## src/rtl/serial_adder_pkg.sv

```systemverilog
// Shared types and constants for the bit-serial adder.
package serial_adder_pkg;

    typedef enum logic [1:0] {
        IDLE = 2'd0,
        RUN  = 2'd1,
        DONE = 2'd2
    } state_t;

    localparam int DEFAULT_WIDTH = 8;

endpackage

```

## src/rtl/serial_adder_if.sv

```systemverilog
// Operand and result handshakes of the bit-serial adder.
// The sub signal exists only when SERIAL_ADDER_SUB_EN is defined.
interface serial_adder_if #(
    parameter int WIDTH = serial_adder_pkg::DEFAULT_WIDTH
);
    logic             in_valid;
    logic             in_ready;
    logic [WIDTH-1:0] a;
    logic [WIDTH-1:0] b;
    logic             c_in;
`ifdef SERIAL_ADDER_SUB_EN
    logic             sub;
`endif
    logic             out_valid;
    logic             out_ready;
    logic [WIDTH-1:0] sum;
    logic             c_out;

    modport master (
        output in_valid, a, b, c_in,
`ifdef SERIAL_ADDER_SUB_EN
        output sub,
`endif
        output out_ready,
        input  in_ready, out_valid, sum, c_out
    );

    modport slave (
        input  in_valid, a, b, c_in,
`ifdef SERIAL_ADDER_SUB_EN
        input  sub,
`endif
        input  out_ready,
        output in_ready, out_valid, sum, c_out
    );

endinterface

```

## src/rtl/serial_adder_full_adder.sv

```systemverilog
// Single-bit full adder used as the arithmetic core of serial_adder.
module full_adder (
    input  logic a,
    input  logic b,
    input  logic c_in,
    output logic sum,
    output logic c_out
);

    assign sum   = a ^ b ^ c_in;
    assign c_out = (a & b) | (a & c_in) | (b & c_in);

endmodule

```

## src/rtl/serial_adder.sv

```systemverilog
// Bit-serial WIDTH-bit adder: one full_adder walks the operands LSB-first.
// Optional SERIAL_ADDER_SUB_EN adds a sub input for two's-complement subtract.
module serial_adder
    import serial_adder_pkg::*;
#(
    parameter int WIDTH = DEFAULT_WIDTH
) (
    input  logic          clk,
    input  logic          rst_n,
    serial_adder_if.slave bus
);

    localparam int CNT_W = $clog2(WIDTH + 1);

    state_t           state;
    state_t           next_state;
    logic [WIDTH-1:0] a_sr;
    logic [WIDTH-1:0] b_sr;
    logic [WIDTH-1:0] sum_sr;
    logic             carry;
    logic [CNT_W-1:0] bit_cnt;
    logic             fa_sum;
    logic             fa_carry;
    logic             accept;
    logic             last_bit;
    logic [WIDTH-1:0] b_load;
    logic             carry_load;

    // Subtraction is a + ~b + 1, so only the operand and carry loads change.
`ifdef SERIAL_ADDER_SUB_EN
    assign b_load     = bus.sub ? ~bus.b : bus.b;
    assign carry_load = bus.sub ? 1'b1 : bus.c_in;
`else
    assign b_load     = bus.b;
    assign carry_load = bus.c_in;
`endif

    full_adder u_full_adder (
        .a    (a_sr[0]),
        .b    (b_sr[0]),
        .c_in (carry),
        .sum  (fa_sum),
        .c_out(fa_carry)
    );

    assign accept   = (state == IDLE) && bus.in_valid;
    assign last_bit = (bit_cnt == CNT_W'(WIDTH - 1));

    always_ff @(posedge clk or negedge rst_n) begin
        if (!rst_n) begin
            state <= IDLE;
        end else begin
            state <= next_state;
        end
    end

    always_comb begin
        next_state = state;
        case (state)
            IDLE: if (bus.in_valid) next_state = RUN;
            RUN:  if (last_bit) next_state = DONE;
            DONE: if (bus.out_ready) next_state = IDLE;
            default: next_state = IDLE;
        endcase
    end

    // sum_sr fills from the MSB so bit 0 lands in place after WIDTH shifts.
    always_ff @(posedge clk or negedge rst_n) begin
        if (!rst_n) begin
            a_sr    <= '0;
            b_sr    <= '0;
            sum_sr  <= '0;
            carry   <= 1'b0;
            bit_cnt <= '0;
        end else if (accept) begin
            a_sr    <= bus.a;
            b_sr    <= b_load;
            carry   <= carry_load;
            bit_cnt <= '0;
        end else if (state == RUN) begin
            a_sr    <= {1'b0, a_sr[WIDTH-1:1]};
            b_sr    <= {1'b0, b_sr[WIDTH-1:1]};
            sum_sr  <= {fa_sum, sum_sr[WIDTH-1:1]};
            carry   <= fa_carry;
            bit_cnt <= bit_cnt + 1'b1;
        end
    end

    assign bus.in_ready  = (state == IDLE);
    assign bus.out_valid = (state == DONE);
    assign bus.sum       = sum_sr;
    assign bus.c_out     = carry;

endmodule

```

## src/flat_wrapper.sv

```systemverilog
// flat-port wrapper written by rule: the top's interface ports become plain ports
module serial_adder_flat import serial_adder_pkg::*;
#(
    parameter int WIDTH = DEFAULT_WIDTH
)
  (clk, rst_n, bus_in_valid, bus_a, bus_b, bus_c_in, bus_out_ready, bus_in_ready, bus_out_valid, bus_sum, bus_c_out);
  serial_adder_if #(.WIDTH(WIDTH)) bus_i ();
  input  logic clk;
  input  logic rst_n;
  input wire logic [$bits(bus_i.in_valid)-1:0] bus_in_valid;
  input wire logic [$bits(bus_i.a)-1:0] bus_a;
  input wire logic [$bits(bus_i.b)-1:0] bus_b;
  input wire logic [$bits(bus_i.c_in)-1:0] bus_c_in;
  input wire logic [$bits(bus_i.out_ready)-1:0] bus_out_ready;
  output wire logic [$bits(bus_i.in_ready)-1:0] bus_in_ready;
  output wire logic [$bits(bus_i.out_valid)-1:0] bus_out_valid;
  output wire logic [$bits(bus_i.sum)-1:0] bus_sum;
  output wire logic [$bits(bus_i.c_out)-1:0] bus_c_out;
  assign bus_i.in_valid = bus_in_valid;
  assign bus_i.a = bus_a;
  assign bus_i.b = bus_b;
  assign bus_i.c_in = bus_c_in;
  assign bus_i.out_ready = bus_out_ready;
  assign bus_in_ready = bus_i.in_ready;
  assign bus_out_valid = bus_i.out_valid;
  assign bus_sum = bus_i.sum;
  assign bus_c_out = bus_i.c_out;
  serial_adder #(.WIDTH(WIDTH)) u_core (.clk(clk), .rst_n(rst_n), .bus(bus_i));
endmodule
```

## config.mk

```make
export PLATFORM = ihp-sg13g2
export DESIGN_NAME = serial_adder_flat
export DESIGN_NICKNAME = d
export VERILOG_FILES = /design/src/rtl/serial_adder_pkg.sv /design/src/rtl/serial_adder_if.sv /design/src/rtl/serial_adder_full_adder.sv /design/src/rtl/serial_adder.sv /design/src/flat_wrapper.sv
export SDC_FILE = /design/constraint.sdc
export NUM_CORES = 1
export LEC_CHECK = 0
export BUFFER_PORTS_ARGS = -buffer_cell sg13g2_buf_2
export CAP_MARGIN = 5
export CORE_ASPECT_RATIO = 1.2
export CORE_MARGIN = 25
export CORE_UTILIZATION = 50
export CTS_CLUSTER_SIZE = 8
export DETAILED_ROUTE_END_ITERATION = 8
export PLACE_DENSITY = 0.75
export RECOVER_POWER = 50
export SLEW_MARGIN = 20
export SYNTH_ARGS = -nofsm -noshare
export SYNTH_HDL_FRONTEND = slang
export SYNTH_HIERARCHICAL = 1
export SYNTH_SLANG_ARGS = --single-unit
```

## constraint.sdc

```tcl
create_clock -name clk -period 2.2 [get_ports clk]
set_input_delay 0.22 -clock clk [delete_from_list [all_inputs] [get_ports clk]]
set_output_delay 0.22 -clock clk [all_outputs]
set_load 0.01 [all_outputs]
```

== Yosys cells after proc, flatten, opt, wreduce, memory -nomap -nowiden ==
Index checks and enable logic that the tools add are counted.
Widths: inputs -> output; s select.

* Bitwise logic cells: 8
* Order comparisons: 0
* $add $sub $neg: 1
* Muxes and demuxes: 12
* Shift operators: 0
* Div/mod/pow operators: 0
* Reductions and logical operators: 5
* Multiply operators: 0
* Equality and inequality tests: 6

{| class="wikitable"
|+ Operators with widths
! cell !! count
|-
| $mux 8 || 4
|-
| $mux 4 || 2
|-
| $mux 2 || 3
|-
| $pmux 2 s3 || 1
|-
| $add 4x1->4 const B || 1
|-
| $eq 4x3->1 const B || 1
|-
| $ne 2x2->1 const B || 2
|-
| $and 1x1->1 || 3
|-
| $reduce_and 3->1 || 1
|-
| $eq 2x1->1 const B || 1
|-
| $eq 2x2->1 const B || 1
|-
| $logic_not 2->1 || 1
|-
| $mux 1 || 2
|-
| $ne 2x1->1 const B || 1
|-
| $or 1x1->1 || 2
|-
| $reduce_and 2->1 || 1
|-
| $reduce_bool 2->1 || 1
|-
| $xor 1x1->1 || 2
|-
| $logic_and 1x1->1 || 1
|-
| $not 1->1 || 1
|}

* Word-level logic and storage cells: 38
* Output and inout port bits: 11
* Memories kept: 0
* Bits in read-only memories: 0
* Bits in writable memories: 0
* Input port bits: 21
* Flip-flop bits (word level): 31
* Latch bits: 0

== Depth between registers and ports, before layout ==
Gate-level depths: netlist of run 1.

* Depth in word-level cells: 5
* Gate-level depth with buffers: 5
* Gate-level depth less buffers: 4

== Cells and area by module ==
The synthesis of run 1 kept the hierarchy.

{| class="wikitable"
|+ By module, submodules not included
! module !! seq. area each (um^2) !! times used !! area each (um^2) !! cells an instance
|-
| serial_adder || 1,518.7 || 1 || 2,447.1 || 120
|-
| full_adder || 0.0 || 1 || 52.6 || 5
|}

== Least setup slack after synthesis of run 1 ==
OpenSTA, ideal clock, no wires.

* Path kind: register to register
* Start point: reg u_core.state[0]
* End point: reg u_core.sum_sr[6] (netlist: u_core/bus.sum[6])
* Clock period less this slack: 0.791 ns
* Library setup time: 0.122 ns
* Path slack: 1.409 ns
* Buffers on the path: 2
* Arrival time: 0.669 ns
* Cell stages (with the launch flop): 5
* Data required time: 2.078 ns
* Path through: dfrbpq_1 > nor2b_2 > buf_8 > buf_8 > mux2_1

* Word-level cells in the longest chain between the ends: 4
* Elaborated cells between the ends (all ways): 5
* Those cells by class: eq/ne: 1; bitwise: 1; reduce/logical: 3

{| class="wikitable"
|+ Ends and longest elaborated chain
! what !! RTL line !! RTL
|-
| from (decl) || serial_adder.sv:15 || <nowiki>state_t state;</nowiki>
|-
| from (signal assigned) || serial_adder.sv:53 || <nowiki>state <= next_state;</nowiki>
|-
| $logic_not 2->1 || serial_adder.sv:46 || <nowiki>assign accept = (state == IDLE) && bus.in_valid;</nowiki>
|-
| $logic_and 1x1->1 || serial_adder.sv:46 ||
|-
| $not 1->1 (no source line) || n/a ||
|-
| $reduce_and 2->1 (no source line) * || n/a ||
|-
| to (signal assigned) || serial_adder.sv:83 || <nowiki>sum_sr <= {fa_sum, sum_sr[WIDTH-1:1]};</nowiki>
|-
| to (decl) || serial_adder.sv:19 || <nowiki>logic [WIDTH-1:0] sum_sr;</nowiki>
|}

Mark *: on every way between the ends. The rest lies on a longest branch, timed or not.
A chain may end at the register's enable or synchronous reset.

== Worst setup path after layout of run 1 ==
* Start point: reg u_core.state[0]
* End point: reg u_core.a_sr[3]

* Word-level cells in the longest chain between the ends: 3
* Elaborated cells between the ends (all ways): 5
* Those cells by class: eq/ne: 1; mux: 1; reduce/logical: 3

{| class="wikitable"
|+ Ends and longest elaborated chain
! what !! RTL line !! RTL
|-
| $logic_not 2->1 || serial_adder.sv:46 ||
|-
| $logic_and 1x1->1 || serial_adder.sv:46 ||
|-
| $mux 8 or $reduce_bool 2->1 (tied branches) || n/a ||
|-
| to (signal assigned) || serial_adder.sv:76 || <nowiki>a_sr <= bus.a;</nowiki>
|-
| to (signal assigned) || serial_adder.sv:81 || <nowiki>a_sr <= {1'b0, a_sr[WIDTH-1:1]};</nowiki>
|-
| to (decl) || serial_adder.sv:17 || <nowiki>logic [WIDTH-1:0] a_sr;</nowiki>
|}

Parallel ways exist; a longest one is shown, timed or not.

==> results of run 1 <==
registers in the layout, indices dropped and copies added (netlist names):
signal,flops
u_core/bit_cnt,4
u_core/a_sr,8
u_core/state,2
u_core/bus.c_out,1
u_core/bus.sum,8
u_core/b_sr,8
kinds of logic (layout without fill, tap and decap cells):
family          count (synthesis)  after routing
compound gates                 23             23
xor+xnor                        3              3
buf+inv                         6             52
flops                          31             31
mux                             8              8
simple gates                   54             54
layer usage:
| metal | vias to the layer above | wire length [um] |
|---|---|---|
| Metal3 | 24 | 1810 |
| Metal1 | 546 | - |
| Metal5 | - | 0 |
| Metal4 | 0 | 157 |
| Metal2 | 446 | 2285 |
layout by cell type (no fill, tap or decap):
cell       n
and2_1     1
a21oi_2    1
dfrbpq_1  31
buf_2     27
buf_1     15
or2_1      1
nand3_1    3
nand2_1   39
nor2_2     1
mux2_1     8
nor2_1     5
nor2b_1    2
inv_1      1
a21o_1     1
o21ai_1    5
a21oi_1    1
xnor2_1    2
buf_4      9
xor2_1     1
a22oi_1   15
nand2b_1   2
worst max-delay path, stage by stage (launching register included):
cell and delay, ns:
dfrbpq_1 0.20, nor2_2 0.11, and2_1 0.19, buf_1 0.20
buf_1 0.20, a22oi_1 0.10, nand2_1 0.04
path summary, 6_finish.rpt:
check	to	depth (start not counted)
max in group asynchronous	u_core/state[0]	3
min in group asynchronous	u_core/b_sr[5]	1
hold / removal	u_core/b_sr[7]	3
setup / recovery	u_core/a_sr[3]	6
setup reg to reg	u_core/a_sr[3]	6
hold reg to reg	u_core/a_sr[2]	2
cell type report:
type / count / share of cell area, %
clock buffers: 9 / 4.577
flip-flops and latches: 31 / 53.21
multi-input cells: 88 / 29.62
clock inverters: 1 / 0.1907
repair buffers: 42 / 12.40
power by group through the flow:
stage	Clock (mW)	Sequential [mW]	Combinational (mW)
after floorplan	0	1.23	0.419
after global placement	0	1.23	0.514
after detailed placement	0	1.23	0.533
after CTS	0.280	1.23	0.532
after global routing	0.302	1.25	0.585
final	0.273	1.23	0.517
stage by stage:
stage               util, %  area, um^2  setup slack [ns]  hold WS (ns)
floorplan                 -        2500             1.409        0.2656
global placement      56.54        2729             1.118        0.2770
detailed placement    56.54        2729             1.059        0.2825
CTS                   59.36        2865             1.043        0.1663
global route          59.14        2854            0.9360        0.1665
finish                59.14        2854             1.043        0.1723
==> results.md, run 1 <==
* Drt drc at 0
* PD cells at 706.5 nW/um^2
* Worst IR Drop VDD at 13690 uV
* WS Path Type: reg -> reg
* Gpl congestion at 0.4898
* CP Capture Type: register
* XOR/XNOR Fraction of Synth Area at 1.742%
* Crit path DAT at 1.25 ns
* Num rows at 20
* Cells after Synth at 125
* Grt ovf at 0
* Gr usage total at 4.270%
* Final Hold Viols at 0
* Area Overhead vs Synth at 14.15%
* Number of synthesized register bits at 31
* CP Data Required Time at 2.29 ns
* Antenna Nets Post-Route at 0
* Yosys top cell area share at 60.75%
* Clk root buf: buf_4
* Post-synth cell types at 20
* Clock transition at path regs at 0.04 ns
* Mean number of vias per cell at 5.942
* Max-fanout violation count at 0
* Status: finished clean
* Core footprint at 4826 um^2
* Highest clock rate at 0.8639 GHz
* Final period utilization at 52.61%
* Die ar. at 14600 um^2
* Mapped Avg Cell Area at 20.00 um^2
* Final Non-Filler Cells at 171
* Mux contribution to synthesized area at 5.807%
* Largest family of logic cells by synthesized area: simple AND/OR/NAND/NOR gates
* # IOs at 32
* Pins over their slew limit at 0
* Post-Syn Area at 2500 um^2
* Most used DFF post-synth: dfrbpq_1
* Pre-antenna DRT Iters at 4
* Max Cap Viol at 0
* Comb pwr share at 25.6%
* Die Y at 127.5 um
* Switching share of power at 24.28%
* Setup tns final at 0 ns
* Simple-gate portion of the synthesized area at 16.62%
* Initial Utilization at 51.80%
* Cells after DPL at 161
* CTS H-Tree Depth at 3
* Post-CTS Hold Fix Bufs at 0
* Worst Tran Pin Value at 0.3656 ns
* DR WL/cell at 24.87 um
* Worst-Skew Late Latency at 0.21 ns
* Initial DRC count at 54
* Overall power at 2.016 mW
* YS warnings at 5
* CTS tree: done
* Mapped Nets at 146
* Die W at 114.6 um
* Reg2reg start: u_core/state[0]
* Slew headroom at 85.42%
* RSZ-0062 raised after global routing: no
* Final WL at 4252 um
* Hold WC Path Type: in -> reg
* Largest area contributor in the netlist: dfrbpq_1
* ANT cells at 0
* # Taps at 0
* Post_cts resized at 0
* Largest fanout on the critical path at 8
* Register area at 1519 um^2
* Metal2 Track Usage GR at 10.86%
* Worst Setup SP: u_core/state[0]
* First-pass GRT wire length at 6552 um
* Compound-cell area share of the yosys netlist at 9.776%
* Final setup viols at 0
* Initial antenna violation count at 0
* Reg2Reg Setup Slack at 1.04 ns
* Worst hold path startpoint: bus_b[7]
* Top post-synthesis cells by area: dfrbpq_1 (61%), nand2_1 (11%), a22oi_1 (6.5%)
* Max Root-Sink Buffers at 2
* Port-buffer cells at 31
* Leak at 137.2 nW
* Clock power frac at 13.5%
* Area of the multi-input gates at 845.5 um^2
* Period minus WS final at 1.157 ns
* Switching pwr at 0.4895 mW
* Filler cell count at 261
* Reg power frac at 60.8%
* Setup bufs post-CTS at 0
* Largest net degree at the start of global routing at 9
* Vias in the first global route at 1053
* CTS sink cnt at 31
* Cell-internal power at 1.527 mW
* CTS Buf Count at 9
* Grt Metal4 use at 0%
* Sequential area share after synthesis at 60.75%
* Post-DP HPWL at 3346 um
* CP startpoint kind: register
* Gr busiest metal: Metal2
* Count leader, synth: nand2_1
* Via count at 1016
* Fin Clk Skew at 0.002957 ns
* Final nets at 193
* Metal3 usage at 6.680%
* Post-synth top cells: nand2_1 (39), dfrbpq_1 (31), a22oi_1 (15)
* Share of post-route cells with drive strength above 1 at 22.22%
Note: power is estimated with default switching activity, not from simulation.
==> run 2, diff against run 1 <==
--- a/config.mk
+++ b/config.mk
@@ -9,7 +9,7 @@
 export CAP_MARGIN = 5
 export CORE_ASPECT_RATIO = 1.2
 export CORE_MARGIN = 25
-export CORE_UTILIZATION = 50
+export CORE_UTILIZATION = 48
 export CTS_CLUSTER_SIZE = 8
 export DETAILED_ROUTE_END_ITERATION = 8
 export PLACE_DENSITY = 0.75
==> constraint.sdc (replaced) <==
create_clock -name clk -period 1 [get_ports clk]
set_input_delay 0.1 -clock clk [delete_from_list [all_inputs] [get_ports clk]]
set_output_delay 0.1 -clock clk [all_outputs]
set_load 0.01 [all_outputs]
==> results.md, run 2 (synthesis gave the netlist of run 1 again) <==
* Status: finished clean
* WS Path Type: reg -> reg
* Comb pwr share at 26.4% (+0.8 points)
* PD cells at 1560 nW/um^2 (+120%)
* Pre-antenna DRT Iters at 4 (unchanged)
* RSZ-0062 raised after global routing: no
* Setup tns final at 0 ns (unchanged)
* Final WL at 4410 um (+3.7%)
* Hold WC Path Type: in -> reg
* Final nets at 194 (+0.52%)
* Worst Setup SP: u_core/state[0]
* Final Hold Viols at 0 (unchanged)
* Share of post-route cells with drive strength above 1 at 24.42% (+2.2 points)
* Grt ovf at 0 (unchanged)
* Vias in the first global route at 1081 (+2.7%)
* Metal3 usage at 7.140% (+0.46 points)
* Period minus WS final at 0.9327 ns (-0.2248 ns)
* CP Capture Type: register
* Final core utilization at 58.27% (-0.86 points)
* DR WL/cell at 25.64 um (+3.1%)
* CTS H-Tree Depth at 3 (unchanged)
* Gr busiest metal: Metal2
* # Taps at 0 (unchanged)
* Switching share of power at 24.65% (+0.37 points)
* Max-fanout violation count at 0 (unchanged)
* Initial DRC count at 57 (+5.6%)
* Reg power frac at 60.2% (-0.6 points)
* Die Y at 129.1 um (+1.3%)
* Clk root buf: buf_4
* Die ar. at 14960 um^2 (+2.4%)
* First-pass GRT wire length at 6890 um (+5.2%)
* # IOs at 32 (unchanged)
* CTS Buf Count at 9 (unchanged)
* CTS sink cnt at 31 (unchanged)
* Metal2 Track Usage GR at 11.11% (+0.25 points)
* Highest clock rate at 1.072 GHz (+24%)
* Grt Metal4 use at 0% (unchanged)
* CP startpoint kind: register
* Leak at 143.7 nW (+4.8%)
* Die W at 115.9 um (+1.2%)
* Port-buffer cells at 31 (unchanged)
* Worst Tran Pin Value at 0.2217 ns (-0.1439 ns)
* CTS tree: done
* Via count at 1018 (+0.20%)
* Worst hold path startpoint: bus_a[7]
* Post-CTS Hold Fix Bufs at 0 (unchanged)
* Num rows at 20 (unchanged)
* Max Root-Sink Buffers at 2 (unchanged)
* Reg2reg start: u_core/state[0]
* Cell-internal power at 3.381 mW (+120%)
* Pins over their slew limit at 0 (unchanged)
* Area Overhead vs Synth at 15.02%
* Gr usage total at 4.424% (+0.15 points)
* Final setup viols at 0 (unchanged)
* Antenna Nets Post-Route at 0 (unchanged)
* Commonest cells after routing, fill and taps aside: nand2_1 (39), dfrbpq_1 (31), buf_2 (28)
* Largest fanout on the critical path at 8 (unchanged)
* Commonest non-fill, non-tap cell in the layout: nand2_1
* Clock power frac at 13.4% (about the same)
* Initial Utilization at 50.66% (-1.1 points)
* Initial antenna violation count at 0 (unchanged)
* ANT cells at 0 (unchanged)
* CP Data Required Time at 1.10 ns (-1.19 ns)
* Switching pwr at 1.106 mW (+130%)
* Mean number of vias per cell at 5.919 (-0.39%)
* Core footprint at 4935 um^2 (+2.3%)
* Clock transition at path regs at 0.04 ns (about the same)
* Slew headroom at 91.16% (+5.7 points)
* Crit path DAT at 1.03 ns (-0.22 ns)
* Largest net degree at the start of global routing at 9 (unchanged)
* Post-DP HPWL at 3420 um (+2.2%)
* Setup bufs post-CTS at 0 (unchanged)
* Final period utilization at 93.27% (+41 points)
* Drt drc at 0 (unchanged)
* Gpl congestion at 0.4973 (+1.5%)
* Max Cap Viol at 0 (unchanged)
* Fin Clk Skew at 0.002597 ns (-0.0003598 ns)
* Worst-Skew Late Latency at 0.21 ns (about the same)
* Worst IR Drop VDD at 17110 uV (+25%)
[run 2: changes by cell type in the layout (fill, tap and decap cells not counted)]
cell / delta
buf_4: +1
and2_2: +1
buf_2: +1
nor2b_2: +1
buf_1: -1
nor2b_1: -1
and2_1: -1
[run 2: power groups by stage]
stage	sequential, mW	clock (mW)	combinational (mW)
global route	2.75	0.669	1.32
global placement	2.71	0	1.15
CTS	2.71	0.624	1.20
floorplan	2.70	0	0.921
detailed placement	2.73	0	1.18
finish	2.70	0.601	1.19
[run 2: layout make-up]
cell class / instances / area [um^2]
clock inverter: 1 / 5.443
clock buffer: 9 / 130.6
sequential: 31 / 1519
fill: 271 / 2059
multi-input combinational: 88 / 851.0
timing repair buffer: 43 / 370.1
[run 2: metrics by stage]
step	setup slack (ns)	hold slack [ns]	cells	power, mW	cell area, um^2
2_1_floorplan	0.2091	0.1956	125	3.620	2500
3_3_place_gp	0.1181	0.2676	162	3.853	2747
3_5_place_dp	0.07579	0.2665	162	3.909	2747
4_1_cts	0.06053	0.03294	172	4.528	2883
5_1_grt	0.01733	0.03459	172	4.740	2876
6_report	0.06729	0.04616	172	4.488	2876
[run 2: path summary, 6_finish.rpt]
path / to / slack (ns) / cells past startpoint
max: u_core/b_sr[5] / 0.07 / 4
min reg2reg: u_core/b_sr[2] / 0.29 / 2
max reg2reg: u_core/b_sr[5] / 0.07 / 4
min: u_core/a_sr[7] / 0.05 / 3
max in group asynchronous: u_core/b_sr[4] / 0.52 / 2
min in group asynchronous: u_core/a_sr[6] / 0.18 / 1
[run 2: critical path, cell delays in order, from the launching register on]
cell and delay (ns):
dfrbpq_1 0.22, nor2b_2 0.21, buf_1 0.21, a22oi_1 0.13
nand2_1 0.05
[run 2: per-layer routing]
layer / up-vias / share of wire [%] / routed length [um]
Metal2: 461 / 54 / 2387
Metal3: 13 / 44 / 1953
Metal4: 0 / 1.6 / 69
Metal1: 544 / - / -
Metal5: - / 0 / 0
[run 2: repair_timing]
| item | in CTS | in global routing |
|---|---|---|
| setup endpoints to repair | 0 | 2 |
| hold endpoints to repair | 0 | 0 |
| resized for setup | 0 | 2 |
